### config.mk
export PLATFORM = asap7
export DESIGN_NAME = temp_ctrl_pwm
export DESIGN_NICKNAME = d
export VERILOG_FILES = /design/src/rtl/temp_ctrl_pwm.sv
export SDC_FILE = /design/constraint.sdc
export NUM_CORES = 1
export LEC_CHECK = 0
export ABC_AREA = 1
export BUFFER_PORTS_ARGS = -buffer_cell BUFx2_ASAP7_75t_R
export CORE_ASPECT_RATIO = 0.8
export CORE_MARGIN = 2
export CORE_UTILIZATION = 55
export CORNER = BC
export CTS_CLUSTER_DIAMETER = 25
export DETAILED_ROUTE_END_ITERATION = 6
export PLACE_DENSITY_LB_ADDON = 0.25
export SLEW_MARGIN = 15
export SYNTH_ARGS = -nofsm -noshare
export SYNTH_HDL_FRONTEND = slang
export SYNTH_SLANG_ARGS = --single-unit
### constraint.sdc
# times in ps, capacitances in fF
create_clock -name clk_i -period 367 [get_ports clk_i]
set_input_delay 110.1 -clock clk_i [delete_from_list [all_inputs] [get_ports clk_i]]
set_output_delay 110.1 -clock clk_i [all_outputs]
set_load 2 [all_outputs]
### src/rtl/temp_ctrl_pwm.sv
// Mains-synchronous heater PWM with on/off-hysteresis or proportional control.
// Each period restarts on a zero-cross falling edge; duty only changes there.
module temp_ctrl_pwm #(
  parameter int unsigned TEMP_W      = 8,
  parameter int unsigned CNT_W       = 20,
  parameter int unsigned UPDATE_DIV  = 17,
  parameter int unsigned ON_DUTY     = 20'h01000,
  parameter int unsigned HYST        = 2,
  parameter int unsigned GAIN_SHIFT  = 8,
  parameter int unsigned MAX_DUTY    = 20'h40000,
  parameter int unsigned OVER_MARGIN = 16
) (
  input  logic              clk_i,
  input  logic              rst,
  input  logic              zc_i,
  input  logic [TEMP_W-1:0] temp_i,
  input  logic [TEMP_W-1:0] setpoint_i,
  input  logic              mode_i,
  input  logic              enable_i,
  output logic              pwm_o,
  output logic              heating_o,
  output logic              fault_o
);

  localparam int unsigned EXT_W = CNT_W + TEMP_W;

  localparam logic [CNT_W-1:0]  ON_DUTY_C  = CNT_W'(ON_DUTY);
  localparam logic [EXT_W-1:0]  MAX_DUTY_X = EXT_W'(MAX_DUTY);
  localparam logic [TEMP_W:0]   HYST_C     = (TEMP_W+1)'(HYST);
  localparam logic [TEMP_W:0]   MARGIN_C   = (TEMP_W+1)'(OVER_MARGIN);

  logic                  s1, s2, s3;
  logic                  zc_fall;
  logic [UPDATE_DIV-1:0] div;
  logic                  tick;
  logic [CNT_W-1:0]      cnt;
  logic [CNT_W-1:0]      duty;
  logic [CNT_W-1:0]      duty_next;
  logic [CNT_W-1:0]      calc_duty;
  logic                  fault;
  logic                  fault_next;

  logic [TEMP_W:0]        temp_x;
  logic [TEMP_W:0]        sp_x;
  logic [TEMP_W:0]        lo_thr;
  logic signed [TEMP_W:0] err;
  logic                   err_pos;
  logic [EXT_W-1:0]       prop_raw;
  logic [CNT_W-1:0]       prop_duty;
  logic                   over_temp;
  logic                   lost_zc;

  // zc_i is asynchronous to clk_i; the extra stage gives edge detection on
  // settled samples only.
  always_ff @(posedge clk_i or posedge rst) begin
    // NOTE: sequential state uses <= so every flop samples pre-edge values.
    if (rst) begin
      s1 <= 1'b0;
      s2 <= 1'b0;
      s3 <= 1'b0;
    end else begin
      s1 <= zc_i;
      s2 <= s1;
      s3 <= s2;
    end
  end

  assign zc_fall = s3 & ~s2;

  always_ff @(posedge clk_i or posedge rst) begin
    if (rst) div <= '0;
    else     div <= div + UPDATE_DIV'(1);
  end

  assign tick = &div;

  // Widened compares keep setpoint - HYST and setpoint + margin exact.
  assign temp_x   = {1'b0, temp_i};
  assign sp_x     = {1'b0, setpoint_i};
  assign lo_thr   = (sp_x >= HYST_C) ? (sp_x - HYST_C) : '0;
  assign err      = $signed(sp_x - temp_x);
  assign err_pos  = ~err[TEMP_W] && (err != '0);
  assign prop_raw = EXT_W'(err[TEMP_W-1:0]) << GAIN_SHIFT;
  assign prop_duty = (prop_raw > MAX_DUTY_X) ? MAX_DUTY_X[CNT_W-1:0]
                                             : prop_raw[CNT_W-1:0];

  always_comb begin
    // NOTE: defaulting to the held value first keeps this purely combinational.
    calc_duty = duty_next;
    if (setpoint_i == '0)    calc_duty = '0;
    else if (mode_i)         calc_duty = err_pos ? prop_duty : '0;
    else if (temp_x < lo_thr) calc_duty = ON_DUTY_C;
    else if (temp_x >= sp_x)  calc_duty = '0;
  end

  assign over_temp  = tick && (setpoint_i != '0) && (temp_x >= sp_x + MARGIN_C);
  assign lost_zc    = enable_i && (&cnt);
  assign fault_next = enable_i & (fault | over_temp | lost_zc);

  always_ff @(posedge clk_i or posedge rst) begin
    if (rst) begin
      fault     <= 1'b0;
      duty_next <= '0;
    end else begin
      fault <= fault_next;
      if (fault)     duty_next <= '0;
      else if (tick) duty_next <= calc_duty;
    end
  end

  // Counter saturates so a missing zero-cross is seen as all-ones, not a wrap.
  always_ff @(posedge clk_i or posedge rst) begin
    if (rst) begin
      cnt  <= '0;
      duty <= '0;
    end else if (zc_fall) begin
      cnt  <= '0;
      duty <= duty_next;
    end else if (!(&cnt)) begin
      cnt  <= cnt + CNT_W'(1);
    end
  end

  // Gate off on the same edge the fault flag rises.
  always_ff @(posedge clk_i or posedge rst) begin
    if (rst) pwm_o <= 1'b0;
    else     pwm_o <= enable_i & ~fault_next & (cnt < duty);
  end

  assign heating_o = (duty_next != '0);
  assign fault_o   = fault;

endmodule

* Yosys cells after proc, flatten, opt, wreduce, memory -nomap -nowiden
Cells that the tools add are included.
Word-level totals: word-level logic and storage cells 54, output and inout bits 3, flip-flop bits (word level) 82
Operators by class: add/subtract/negate cells 5, muxes and demuxes 11, reduce and logical (&&, ||, !) cells 13, order comparisons 6, eq/ne operators 1, bitwise gates (word level) 9
Operators with widths (number):
- two-way mux 20 bit | 8
- two-way mux 19 bit | 2
- adder 20 x 1 -> 20 bit (second input constant) | 1
- less-than comparator 20 bit | 1
- AND reduction 20 bit | 1
- nonzero test 20 bit | 1
- > comparator 16 x 19 -> 1 bit (second input constant) | 1
- adder 17 x 1 -> 17 bit (second input constant) | 1
- AND reduction 17 bit | 1
- adder 8 x 5 -> 9 bit (second input constant) | 1
- >= comparator 8 x 9 -> 1 bit | 1
- less-than comparator 8 x 9 -> 1 bit | 1
- two-way mux 9 bit | 1
- nonzero test 9 bit | 1
- subtractor 8 x 2 -> 9 bit (second input constant) | 1
- subtractor 8 x 8 -> 9 bit | 1
- >= comparator 8 x 2 -> 1 bit (second input constant) | 1
- >= comparator 8 bit | 1
- logical NOT 8 bit | 1
- nonzero test 8 bit | 1
- nonzero test 5 bit | 1
- AND 1 bit | 4
- logical AND 1 bit | 4
- NOT 1 bit | 3
- other kinds (4) | 5

* Logic depth before layout (Yosys ltp)
Gate-level depths: netlist (run 1).
depth after elaboration 9, mapped depth 16, gate-level depth less buffers 16

* Worst setup path after synthesis (run 1)
OpenSTA, ideal clock, no wires.
path type input port to flip-flop, start point in setpoint_i[0], end point reg duty_next[11], slack 16.2 ps, path buffers 0, cell stages on the path 14, arrival 335.7 ps, library setup time 15.1 ps, cells stage by stage INVx1 -> AND2x2 -> AO21x1 -> AOI21x1 -> NAND2x1 -> AOI21x1 -> NOR2x1 -> OA21x2 -> AO21x1 -> FAx1 -> AND3x1 -> AND4x1 -> NAND2x1 -> NAND2x1
Between the ends: cells in the longest elaborated chain, start to end 8, elaborated cells on any way between the ends 20, those cells by class add/sub: 2; order compare: 4; mux: 8; bitwise: 1; reduce/logical: 5
Ends and longest elaborated chain:
- start, declared | line 17 | input logic [TEMP_W-1:0] setpoint_i,
- subtractor 8 x 8 -> 9 bit, or another cell as far along | line 81 | assign err = $signed(sp_x - temp_x);
- > comparator 16 x 19 -> 1 bit, or another cell as far along | line 84 | assign prop_duty = (prop_raw > MAX_DUTY_X) ? MAX_DUTY_X[CNT_W-1:0]
- two-way mux 19 bit, or another cell as far along | line 84
- two-way mux 19 bit or two-way mux 20 bit (tied branches) | line 91, 92
- two-way mux 20 bit | line 91 | else if (mode_i) calc_duty = err_pos ? prop_duty : '0;
- two-way mux 20 bit | line 90 | if (setpoint_i == '0) calc_duty = '0;
- two-way mux 20 bit | line 107 | else if (tick) duty_next <= calc_duty;
- two-way mux 20 bit | line 106 | if (fault) duty_next <= '0;
- end signal, assigned | line 107
- end, declared | line 38 | logic [CNT_W-1:0] duty_next;
Several ways; a longest one is shown, not always the timed one. The select of a mux whose other input is x is not followed. A chain may end at the register's enable or synchronous reset.

* Worst setup path after layout (run 1)
start point in setpoint_i[3], end point reg duty_next[10]
Same word-level chain as after synthesis.

==> results.json, run 1 <==
{
  "status": "finished, final reports clean",
  "synth_most_common_cell": "INVx1_ASAP7_75t_R",
  "buffer_ports.inserted": 23,
  "synth.yosys.seq_area_share": 0.3748,
  "avgViaCountPerCell": 6.479,
  "routedWlPerCell_um": 1.597,
  "synthTopCellsByCount": "66 x INVx1_ASAP7_75t_R, 58 x DFFASRHQNx1_ASAP7_75t_R, 45 x NAND2x1_ASAP7_75t_R, 42 x NOR2x1_ASAP7_75t_R, 29 x XOR2x2_ASAP7_75t_R",
  "filler_cell_count": 583,
  "final_critical_path_setup_slack_ps": 46.55,
  "initial_cell_density_of_the_core": 0.5750,
  "cp_data_arrival_time_ps": 351,
  "max_slew_margin": 0.6622,
  "placement.setup.worst_slack_ps": 1.178,
  "worst_path_max_delay_cell": "AOI21x1_ASAP7_75t_R",
  "cp_slowest_stage_delay_ps": 31,
  "period_minus_slack_ps": 320.5,
  "firstDrtPassIters": 4,
  "main_flop_type_after_synthesis": "DFFASRHQNx1_ASAP7_75t_R",
  "grt_first_pass_wirelength_mm": 1.635,
  "route.detailed.drc": 0,
  "ys_async_sr_fraction": 1.000,
  "worstSetupPathType": "primary input to register",
  "final_min_period_over_clock_period": 0.8732,
  "dr_wl_m3_um": 453,
  "grt_pass1_vias": 3625,
  "worstPathCellList": "BUFx2 > INVx3 > NOR2x1 > INVx1 > AND2x2 > NAND2x1 > AOI21x1 > NOR2x1 > OA21x2 > AO21x1 > FAx1 > NAND3x1 > INVx1 > AOI21x1 > NAND2x1 > NAND2x1",
  "post_cts.resized_instances": 0,
  "gr-total-overflow": 0,
  "cts_tree": "done",
  "area_delta_synth_final_pct": 13.92,
  "design.final.nets": 547,
  "die-area_um2": 205.8,
  "globalplace.congestion": 0.5370,
  "power.density_nw_per_um2": 7971,
  "clock_skew_ps": 2.846,
  "hp-class": "register to register",
  "syn-instance-count": 430,
  "tightest_slew_ps": 108.1,
  "clock_sinks": 58,
  "worst-endpoint-required_ps": 397,
  "synth.distinct_cells": 38,
  "chipHeight_um": 13.24,
  "dp_hpwl_um": 749,
  "numCtsBuffers": 9,
  "final_hold_viol_count": 0,
  "max_cap_violations": 0,
  "ctsRootBufferMaster": "BUFx4_ASAP7_75t_R",
  "grt_start_max_net_pins": 59,
  "worstPathMaxFanout": 8,
  "layout_cell_share_with_drive_strength_beyond_1": 0.2590,
  "hold_buffers": 0,
  "final_max_slew_viol_count": 0,
  "vdd.ir_drop.worst_uv": 2103,
  "max-clock-path-buffers": 2,
  "cts_setup_buffers": 0,
  "core.rowCount": 33,
  "drt_iter0_markers": 85,
  "grt.total_usage": 0.05876,
  "synthesis.yosys.warnings": 1,
  "fin_setup_tns_ps": 0,
  "setup_violations": 0,
  "route.antenna.remaining_nets": 0,
  "insertion_delay_ps": 46,
  "max_freq_mhz": 3121,
  "crit_path_start_kind": "primary input",
  "synth_top_cell_by_area": "DFFASRHQNx1_ASAP7_75t_R",
  "fp.dieW_um": 15.55,
  "vias": 3855,
  "m2Wirelength_um": 391,
  "route.m4.wl_um": 70,
  "core-area_um2": 102.0,
  "boundaryPins": 24,
  "path_clk_slew_ps": 14,
  "multi_input_comb_area_um2": 32.27,
  "number_of_synthesized_register_bits": 58,
  "drt_wl_total_um": 950,
  "cts_max_level": 3,
  "synthDominantCellAreaShare": 0.3748,
  "p_leak_uw": 0.03429,
  "syn-cell-area_um2": 58.66,
  "grt_setup_unrepaired": "false",
  "antenna_cells": 0,
  "syn_area_per_cell_um2": 0.1364,
  "cp_common_cell": "NAND2x1_ASAP7_75t_R",
  "register_area_um2": 21.99,
  "critical_path.endpoint_type": "register",
  "yosys-top-cells-area": "DFFASRHQNx1_ASAP7_75t_R 37%, XOR2x2_ASAP7_75t_R 7.9%, NAND2x1_ASAP7_75t_R 6.7%, NOR2x1_ASAP7_75t_R 6.3%, INVx1_ASAP7_75t_R 4.9%"
}
==> metal layers <==
| metal | part of all wire | track usage |
|---|---|---|
| M7 | 0 | 0 |
| M6 | 0 | 0 |
| M5 | 0.037 | 0.01903 |
| M4 | 0.074 | 0.02139 |
| M3 | 0.48 | 0.1098 |
| M2 | 0.41 | 0.1378 |
==> flip-flops by register name (all words and copies together) (netlist names) <==
name / flops
duty_next: 8
fault_o: 1
s1: 1
duty: 8
pwm_o: 1
s2: 1
s3: 1
div: 17
cnt: 20
==> power by group <==
| part | switching (uW) | total [uW] | leakage (uW) | internal (uW) |
|---|---|---|---|---|
| combinational | 80.5 | 146 | 0.0267 | 65.6 |
| clock | 89.7 | 213 | 0.00159 | 123 |
| sequential | 8.77 | 174 | 0.00603 | 165 |
| total | 179 | 533 | 0.0343 | 354 |
==> placed cells by master, fill, tap and decap left out, types with 4 or more instances in the layout <==
| cell type | n |
|---|---|
| AO21x1_ASAP7_75t_R | 28 |
| NAND2x1_ASAP7_75t_R | 45 |
| NOR2x2_ASAP7_75t_R | 6 |
| NOR3x1_ASAP7_75t_R | 5 |
| AOI211x1_ASAP7_75t_R | 4 |
| AND2x2_ASAP7_75t_R | 14 |
| INVx3_ASAP7_75t_R | 4 |
| AO22x1_ASAP7_75t_R | 4 |
| OR4x1_ASAP7_75t_R | 5 |
| XNOR2x2_ASAP7_75t_R | 4 |
| BUFx3_ASAP7_75t_R | 12 |
| NAND3x1_ASAP7_75t_R | 4 |
| AOI22x1_ASAP7_75t_R | 4 |
| AOI21x1_ASAP7_75t_R | 22 |
| OA21x2_ASAP7_75t_R | 12 |
| DFFASRHQNx1_ASAP7_75t_R | 58 |
| OAI21x1_ASAP7_75t_R | 21 |
| AND3x1_ASAP7_75t_R | 18 |
| AND4x1_ASAP7_75t_R | 4 |
| BUFx4_ASAP7_75t_R | 9 |
| XOR2x2_ASAP7_75t_R | 29 |
| BUFx2_ASAP7_75t_R | 23 |
| NOR2x1_ASAP7_75t_R | 42 |
| INVx1_ASAP7_75t_R | 66 |
| TIEHIx1_ASAP7_75t_R | 58 |
==> metrics by stage <==
stage	instance area [um2]	total power (uW)	util	instances	hold slack, ps
after floorplan	61.15	300.6	-	487	30.83
after global placement	64.87	322.6	0.6359	579	31.12
after detailed placement	64.87	324.0	0.6359	579	31.43
after CTS	66.82	535.7	0.6551	595	31.58
after global routing	66.82	551.2	0.6551	595	32.79
final	66.82	532.6	0.6551	595	31.36
==> worst max-delay path: cells and delay by family <==
| family | cells | cell delay, ps |
|---|---|---|
| and+or+nand+nor | 7 | 98 |
| AOI/OAI and AO/OA | 4 | 72 |
| buffers and inverters | 4 | 44 |
| adders and majority gates | 1 | 23 |
==> final timing paths <==
| path | start | endpoint | slack (ps) | cells after the start |
|---|---|---|---|---|
| worst max-delay path | setpoint_i[3] | duty_next[10] | 47 | 16 |
| worst min-delay path | s1 | s2 | 31 | 1 |
| worst max register to register | cnt[3] | cnt[3] | 98 | 9 |
| worst min register to register | s1 | s2 | 31 | 1 |
| max in group asynchronous | rst | duty_next[8] | 252 | 3 |
| min in group asynchronous | rst | div[7] | 85 | 3 |
==> final cells by class <==
type | instances | area share
sequential | 58 | 0.3290
multi-input combinational | 290 | 0.4829
clock inverter | 3 | 0.003273
tap | 66 | 0.02880
timing repair buffer | 37 | 0.04517
tie | 58 | 0.03797
inverter | 70 | 0.04691
clock buffer | 13 | 0.02597
==> cell families (layout without fill, tap and decap cells) <==
| family | after synthesis | after routing | synth area share |
|---|---|---|---|
| AND/OR/NAND/NOR | 153 | 153 | 0.2588 |
| AO/OA/AOI/OAI | 99 | 99 | 0.1874 |
| buffers and inverters | 81 | 123 | 0.07432 |
| flip-flops | 58 | 58 | 0.3748 |
| XOR/XNOR | 33 | 33 | 0.09023 |
| adder cells (fa/ha/maj) | 5 | 5 | 0.01367 |
| other | 1 | 58 | 0.0007457 |
No activity file was read; power rests on OpenSTA's default activity.
==> run 2, diff against run 1 <==
Settings changed: CTS_BUF_LIST from default to BUFx4_ASAP7_75t_R.
==> results.json, run 2 (same netlist as run 1, synthesis figures left out) <==
{
  "design.final.nets": 547,
  "grt_start_max_net_pins": 59,
  "crit_path_start_kind": "primary input",
  "period_minus_slack_ps": 320.5,
  "status": "finished, final reports clean",
  "worst_r2r_path_depth": 9,
  "cts_setup_buffers": 0,
  "setup_violations": 0,
  "worst-endpoint-required_ps": 397,
  "max-clock-path-buffers": 2,
  "final_min_period_over_clock_period": 0.8733,
  "reg2reg_from": "cnt[3]",
  "final_critical_path_setup_slack_ps": 46.51,
  "buffer_ports.inserted": 23,
  "globalplace.congestion": 0.5370,
  "grtUsagem3": 0.1085,
  "grt_first_pass_wirelength_mm": 1.628,
  "tightest_slew_ps": 108.3,
  "cp_data_arrival_time_ps": 351,
  "worstPathMaxFanout": 8,
  "hold_path_depth": 1,
  "p_leak_uw": 0.03366,
  "chipHeight_um": 13.24,
  "worstSetupPathType": "primary input to register",
  "grt_pass1_vias": 3613,
  "numCtsBuffers": 9,
  "initial_cell_density_of_the_core": 0.5750,
  "gr_peak_layer": "M2",
  "placement.setup.worst_slack_ps": 1.178,
  "ctsRootBufferMaster": "BUFx4_ASAP7_75t_R",
  "drt_iter0_markers": 85,
  "hp-class": "register to register",
  "worst-r2r-setup-slack_ps": 97,
  "routedWlPerCell_um": 1.590,
  "core-area_um2": 102.0,
  "stdcell_count": 595,
  "antenna_cells": 0,
  "largestRegisters": "cnt (20), div (17)",
  "cts_tree": "done",
  "worstHoldStart": "s1",
  "drt_wl_total_um": 946,
  "firstDrtPassIters": 4,
  "area_delta_synth_final_pct": 12.93,
  "avgViaCountPerCell": 6.450,
  "vias": 3838,
  "crit-reg2reg-capture": "cnt[3]",
  "power.density_nw_per_um2": 7193,
  "die-area_um2": 205.8,
  "holdPathEnd": "s2",
  "final_hold_viol_count": 0,
  "layout_cell_share_with_drive_strength_beyond_1": 0.2590,
  "gr-total-overflow": 0,
  "critical_path.endpoint_type": "register",
  "hold_buffers": 0,
  "post_cts.resized_instances": 0,
  "groute.layer.m4.usage": 0.02026,
  "mostFrequentLayoutCell": "INVx1_ASAP7_75t_R",
  "max_slew_margin": 0.6616,
  "core.rowCount": 33,
  "route.detailed.drc": 0,
  "fin_setup_tns_ps": 0,
  "boundaryPins": 24,
  "insertion_delay_ps": 46,
  "path_clk_slew_ps": 14,
  "route.antenna.remaining_nets": 0,
  "clock_sinks": 58,
  "max_freq_mhz": 3120,
  "post-place-cells": 579,
  "cts_max_level": 3,
  "final_max_slew_viol_count": 0,
  "fp.dieW_um": 15.55,
  "max_cap_violations": 0,
  "vdd.ir_drop.worst_uv": 1974,
  "clock_skew_ps": 3.284,
  "globalRoutem2Util": 0.1378,
  "dp_hpwl_um": 749,
  "mostFrequentLayoutCells": "66 x INVx1_ASAP7_75t_R, 58 x DFFASRHQNx1_ASAP7_75t_R, 58 x TIEHIx1_ASAP7_75t_R",
  "largest_register_ffs": 20,
  "grt.total_usage": 0.05846,
  "grt_setup_unrepaired": "false",
  "max_flop_register": "cnt"
}
## run 2: cell types whose count changed in the layout (fill, tap and decap cells not counted)
cell                before  now
BUFx12_ASAP7_75t_R       2    0
INVx2_ASAP7_75t_R        3    7
BUFx8_ASAP7_75t_R        2    0
## run 2: how the worst max path moves through the flow
stage | end | start | slack [ps] | depth (start not counted)
after global placement | duty_next[11] | setpoint_i[0] | 6 | 15
after global routing | duty_next[11] | setpoint_i[3] | 37 | 16
final | duty_next[10] | setpoint_i[3] | 47 | 16
after floorplan | duty_next[11] | setpoint_i[0] | 16 | 14
after detailed placement | duty_next[11] | setpoint_i[0] | 1 | 15
after CTS | duty_next[11] | setpoint_i[0] | 47 | 15
## run 2: layout make-up
class / instances / area, um2
flip-flops and latches: 58 / 21.99
repair buffers: 37 / 3.018
fillers: 591 / 35.76
well taps: 66 / 1.925
clock inverters: 7 / 0.4520
tie cells: 58 / 2.537
inverters: 70 / 3.135
multi-input cells: 290 / 32.27
clock buffers: 9 / 0.9185
## run 2: power by group
| group | switching, uW | internal [uW] | total, uW |
|---|---|---|---|
| Sequential | 8.77 | 165 | 174 |
| Combinational | 80.4 | 65.6 | 146 |
| Clock | 90.7 | 65.8 | 157 |
| Total | 180 | 296 | 476 |
## run 2: critical path, cell delays in order
cell and delay [ps]:
BUFx2_ASAP7_75t_R 14, INVx3_ASAP7_75t_R 10, NOR2x1_ASAP7_75t_R 11, INVx1_ASAP7_75t_R 9
AND2x2_ASAP7_75t_R 17, NAND2x1_ASAP7_75t_R 12, AOI21x1_ASAP7_75t_R 9, NOR2x1_ASAP7_75t_R 11
OA21x2_ASAP7_75t_R 17, AO21x1_ASAP7_75t_R 14, FAx1_ASAP7_75t_R 23, NAND3x1_ASAP7_75t_R 24
INVx1_ASAP7_75t_R 10, AOI21x1_ASAP7_75t_R 31, NAND2x1_ASAP7_75t_R 12, NAND2x1_ASAP7_75t_R 10
## run 2: routing by layer
| metal | share of wire | wire, um |
|---|---|---|
| M7 | 0 | 0 |
| M6 | 0 | 0 |
| M5 | 0.038 | 36 |
| M4 | 0.071 | 67 |
| M3 | 0.47 | 448 |
| M2 | 0.42 | 394 |
## run 2: per-stage QoR
stage	hold WS [ps]	cell area, um2	power [uW]	utilization
CTS	31.62	66.24	479.6	0.6494
finish	31.41	66.24	476.4	0.6494
global placement	31.12	64.87	322.6	0.6359
detailed placement	31.43	64.87	324.0	0.6359
floorplan	30.83	61.15	300.6	-
global route	32.89	66.24	495.4	0.6494
==> run 3, diff against run 2 <==
Settings changed: CORE_ASPECT_RATIO 0.8 to default.
Clock period 367 ps to 345 ps, I/O delays scaled along.
==> results.json, run 3 (same netlist as run 1, synthesis figures left out) <==
{
  "antenna_cells": 0,
  "mostFrequentLayoutCell": "INVx1_ASAP7_75t_R",
  "max_cap_violations": 0,
  "hold_path_depth": 1,
  "worst_r2r_path_depth": 9,
  "period_minus_slack_ps": 311.6,
  "stdcell_area_um2": 67.21,
  "final_min_period_over_clock_period": 0.9033,
  "post_cts.resized_instances": 0,
  "timing.critical_path.from": "setpoint_i[0]",
  "hold_buffers": 0,
  "drt_iter0_markers": 102,
  "final_hold_viol_count": 0,
  "hp-class": "register to register",
  "largestRegisters": "cnt (20), div (17)",
  "gr-total-overflow": 0,
  "clock_sinks": 58,
  "max_freq_mhz": 3209,
  "dr_wl_m3_um": 486,
  "worst-endpoint-required_ps": 375,
  "final_core_util": 0.6558,
  "largest_register_ffs": 20,
  "fp.dieW_um": 14.33,
  "route.antenna.remaining_nets": 0,
  "area_delta_synth_final_pct": 14.59,
  "fin_setup_tns_ps": 0,
  "grt.total_usage": 0.05580,
  "setup_violations": 0,
  "chipHeight_um": 14.33,
  "grt_first_pass_wirelength_mm": 1.578,
  "status": "finished, final reports clean",
  "cp_data_arrival_time_ps": 342,
  "p_leak_uw": 0.03431,
  "vias": 3743,
  "path_clk_slew_ps": 16,
  "insertion_delay_ps": 45,
  "initial_cell_density_of_the_core": 0.5723,
  "grt_pass1_vias": 3651,
  "final_max_slew_viol_count": 0,
  "globalplace.congestion": 0.5256,
  "cts_tree": "done",
  "m2Wirelength_um": 327,
  "grt_start_max_net_pins": 40,
  "post-place-cells": 595,
  "worstHoldStart": "s1",
  "boundaryPins": 24,
  "routedWlPerCell_um": 1.475,
  "buffer_ports.inserted": 23,
  "design.final.nets": 555,
  "max_slew_margin": 0.5967,
  "worstSetupPathType": "primary input to register",
  "max-clock-path-buffers": 2,
  "vdd.ir_drop.worst_uv": 4375,
  "dp_hpwl_um": 731.5,
  "critical_path.endpoint_type": "register",
  "tightest_slew_ps": 129.1,
  "firstDrtPassIters": 2,
  "numCtsBuffers": 9,
  "worstPathMaxFanout": 6,
  "drt_wl_total_um": 901,
  "reg2reg_from": "cnt[3]",
  "max_flop_register": "cnt",
  "core.rowCount": 37,
  "route.detailed.drc": 0,
  "route.m4.wl_um": 64,
  "postPlaceCellArea_um2": 65.86,
  "clock_skew_ps": 3.069,
  "avgViaCountPerCell": 6.126,
  "power.density_nw_per_um2": 7522,
  "core-area_um2": 102.5,
  "cts_setup_buffers": 0,
  "stdcell_count": 611,
  "grt_setup_unrepaired": "false",
  "crit_path_start_kind": "primary input",
  "cts_max_level": 3,
  "mostFrequentLayoutCells": "66 x INVx1_ASAP7_75t_R, 58 x DFFASRHQNx1_ASAP7_75t_R, 58 x TIEHIx1_ASAP7_75t_R",
  "layout_cell_share_with_drive_strength_beyond_1": 0.2700,
  "ctsRootBufferMaster": "BUFx4_ASAP7_75t_R",
  "hold_ws_ps": 30.35,
  "die-area_um2": 205.2
}
run 3: path summary, 6_finish.rpt:
check	slack [ps]	to
worst max-delay path	33	duty_next[11]
worst min-delay path	30	s2
worst max register to register	73	cnt[4]
worst min register to register	30	s2
max in group asynchronous	177	cnt[19]
min in group asynchronous	84	div[3]
run 3: power breakdown:
| part | switching [uW] | internal (uW) |
|---|---|---|
| combinational | 85.3 | 72.1 |
| sequential | 9.32 | 176 |
| clock | 93.8 | 69.4 |
run 3: per-stage QoR:
| step | setup WS (ps) | power (uW) |
|---|---|---|
| final | 33.36 | 505.6 |
| after global routing | 26.46 | 525.1 |
| after CTS | 33.51 | 508.8 |
| after detailed placement | -12.27 | 347.1 |
| after global placement | -6.117 | 345.4 |
| after floorplan | 0.8085 | 319.8 |
run 3: per-layer routing:
layer | share of wire | track usage | up-vias
M2 | 0.36 | 0.1133 | 2083
M7 | 0 | 0 | -
M1 | - | - | 1523
M4 | 0.071 | 0.01912 | 21
M6 | 0 | 0 | 0
M5 | 0.024 | 0.01936 | 0
M3 | 0.54 | 0.1189 | 116
run 3: area by class of cell:
class	count	area [um2]
clock inverter	7	0.4374
tap	74	2.158
sequential	58	21.99
tie	58	2.537
clock buffer	9	0.9185
inverter	70	3.135
multi-input combinational	290	32.27
timing repair buffer	45	3.776
fill	585	35.28
run 3: worst max-delay path, cell delays in order:
cell and delay, ps:
BUFx2_ASAP7_75t_R 11, INVx1_ASAP7_75t_R 7, AND2x2_ASAP7_75t_R 16, AO21x1_ASAP7_75t_R 18, AOI21x1_ASAP7_75t_R 13, NAND2x1_ASAP7_75t_R 11, AOI21x1_ASAP7_75t_R 11, NOR2x1_ASAP7_75t_R 10
OA21x2_ASAP7_75t_R 18, AO21x1_ASAP7_75t_R 18, FAx1_ASAP7_75t_R 27, AND3x1_ASAP7_75t_R 33, AND4x1_ASAP7_75t_R 27, NAND2x1_ASAP7_75t_R 8, NAND2x1_ASAP7_75t_R 8
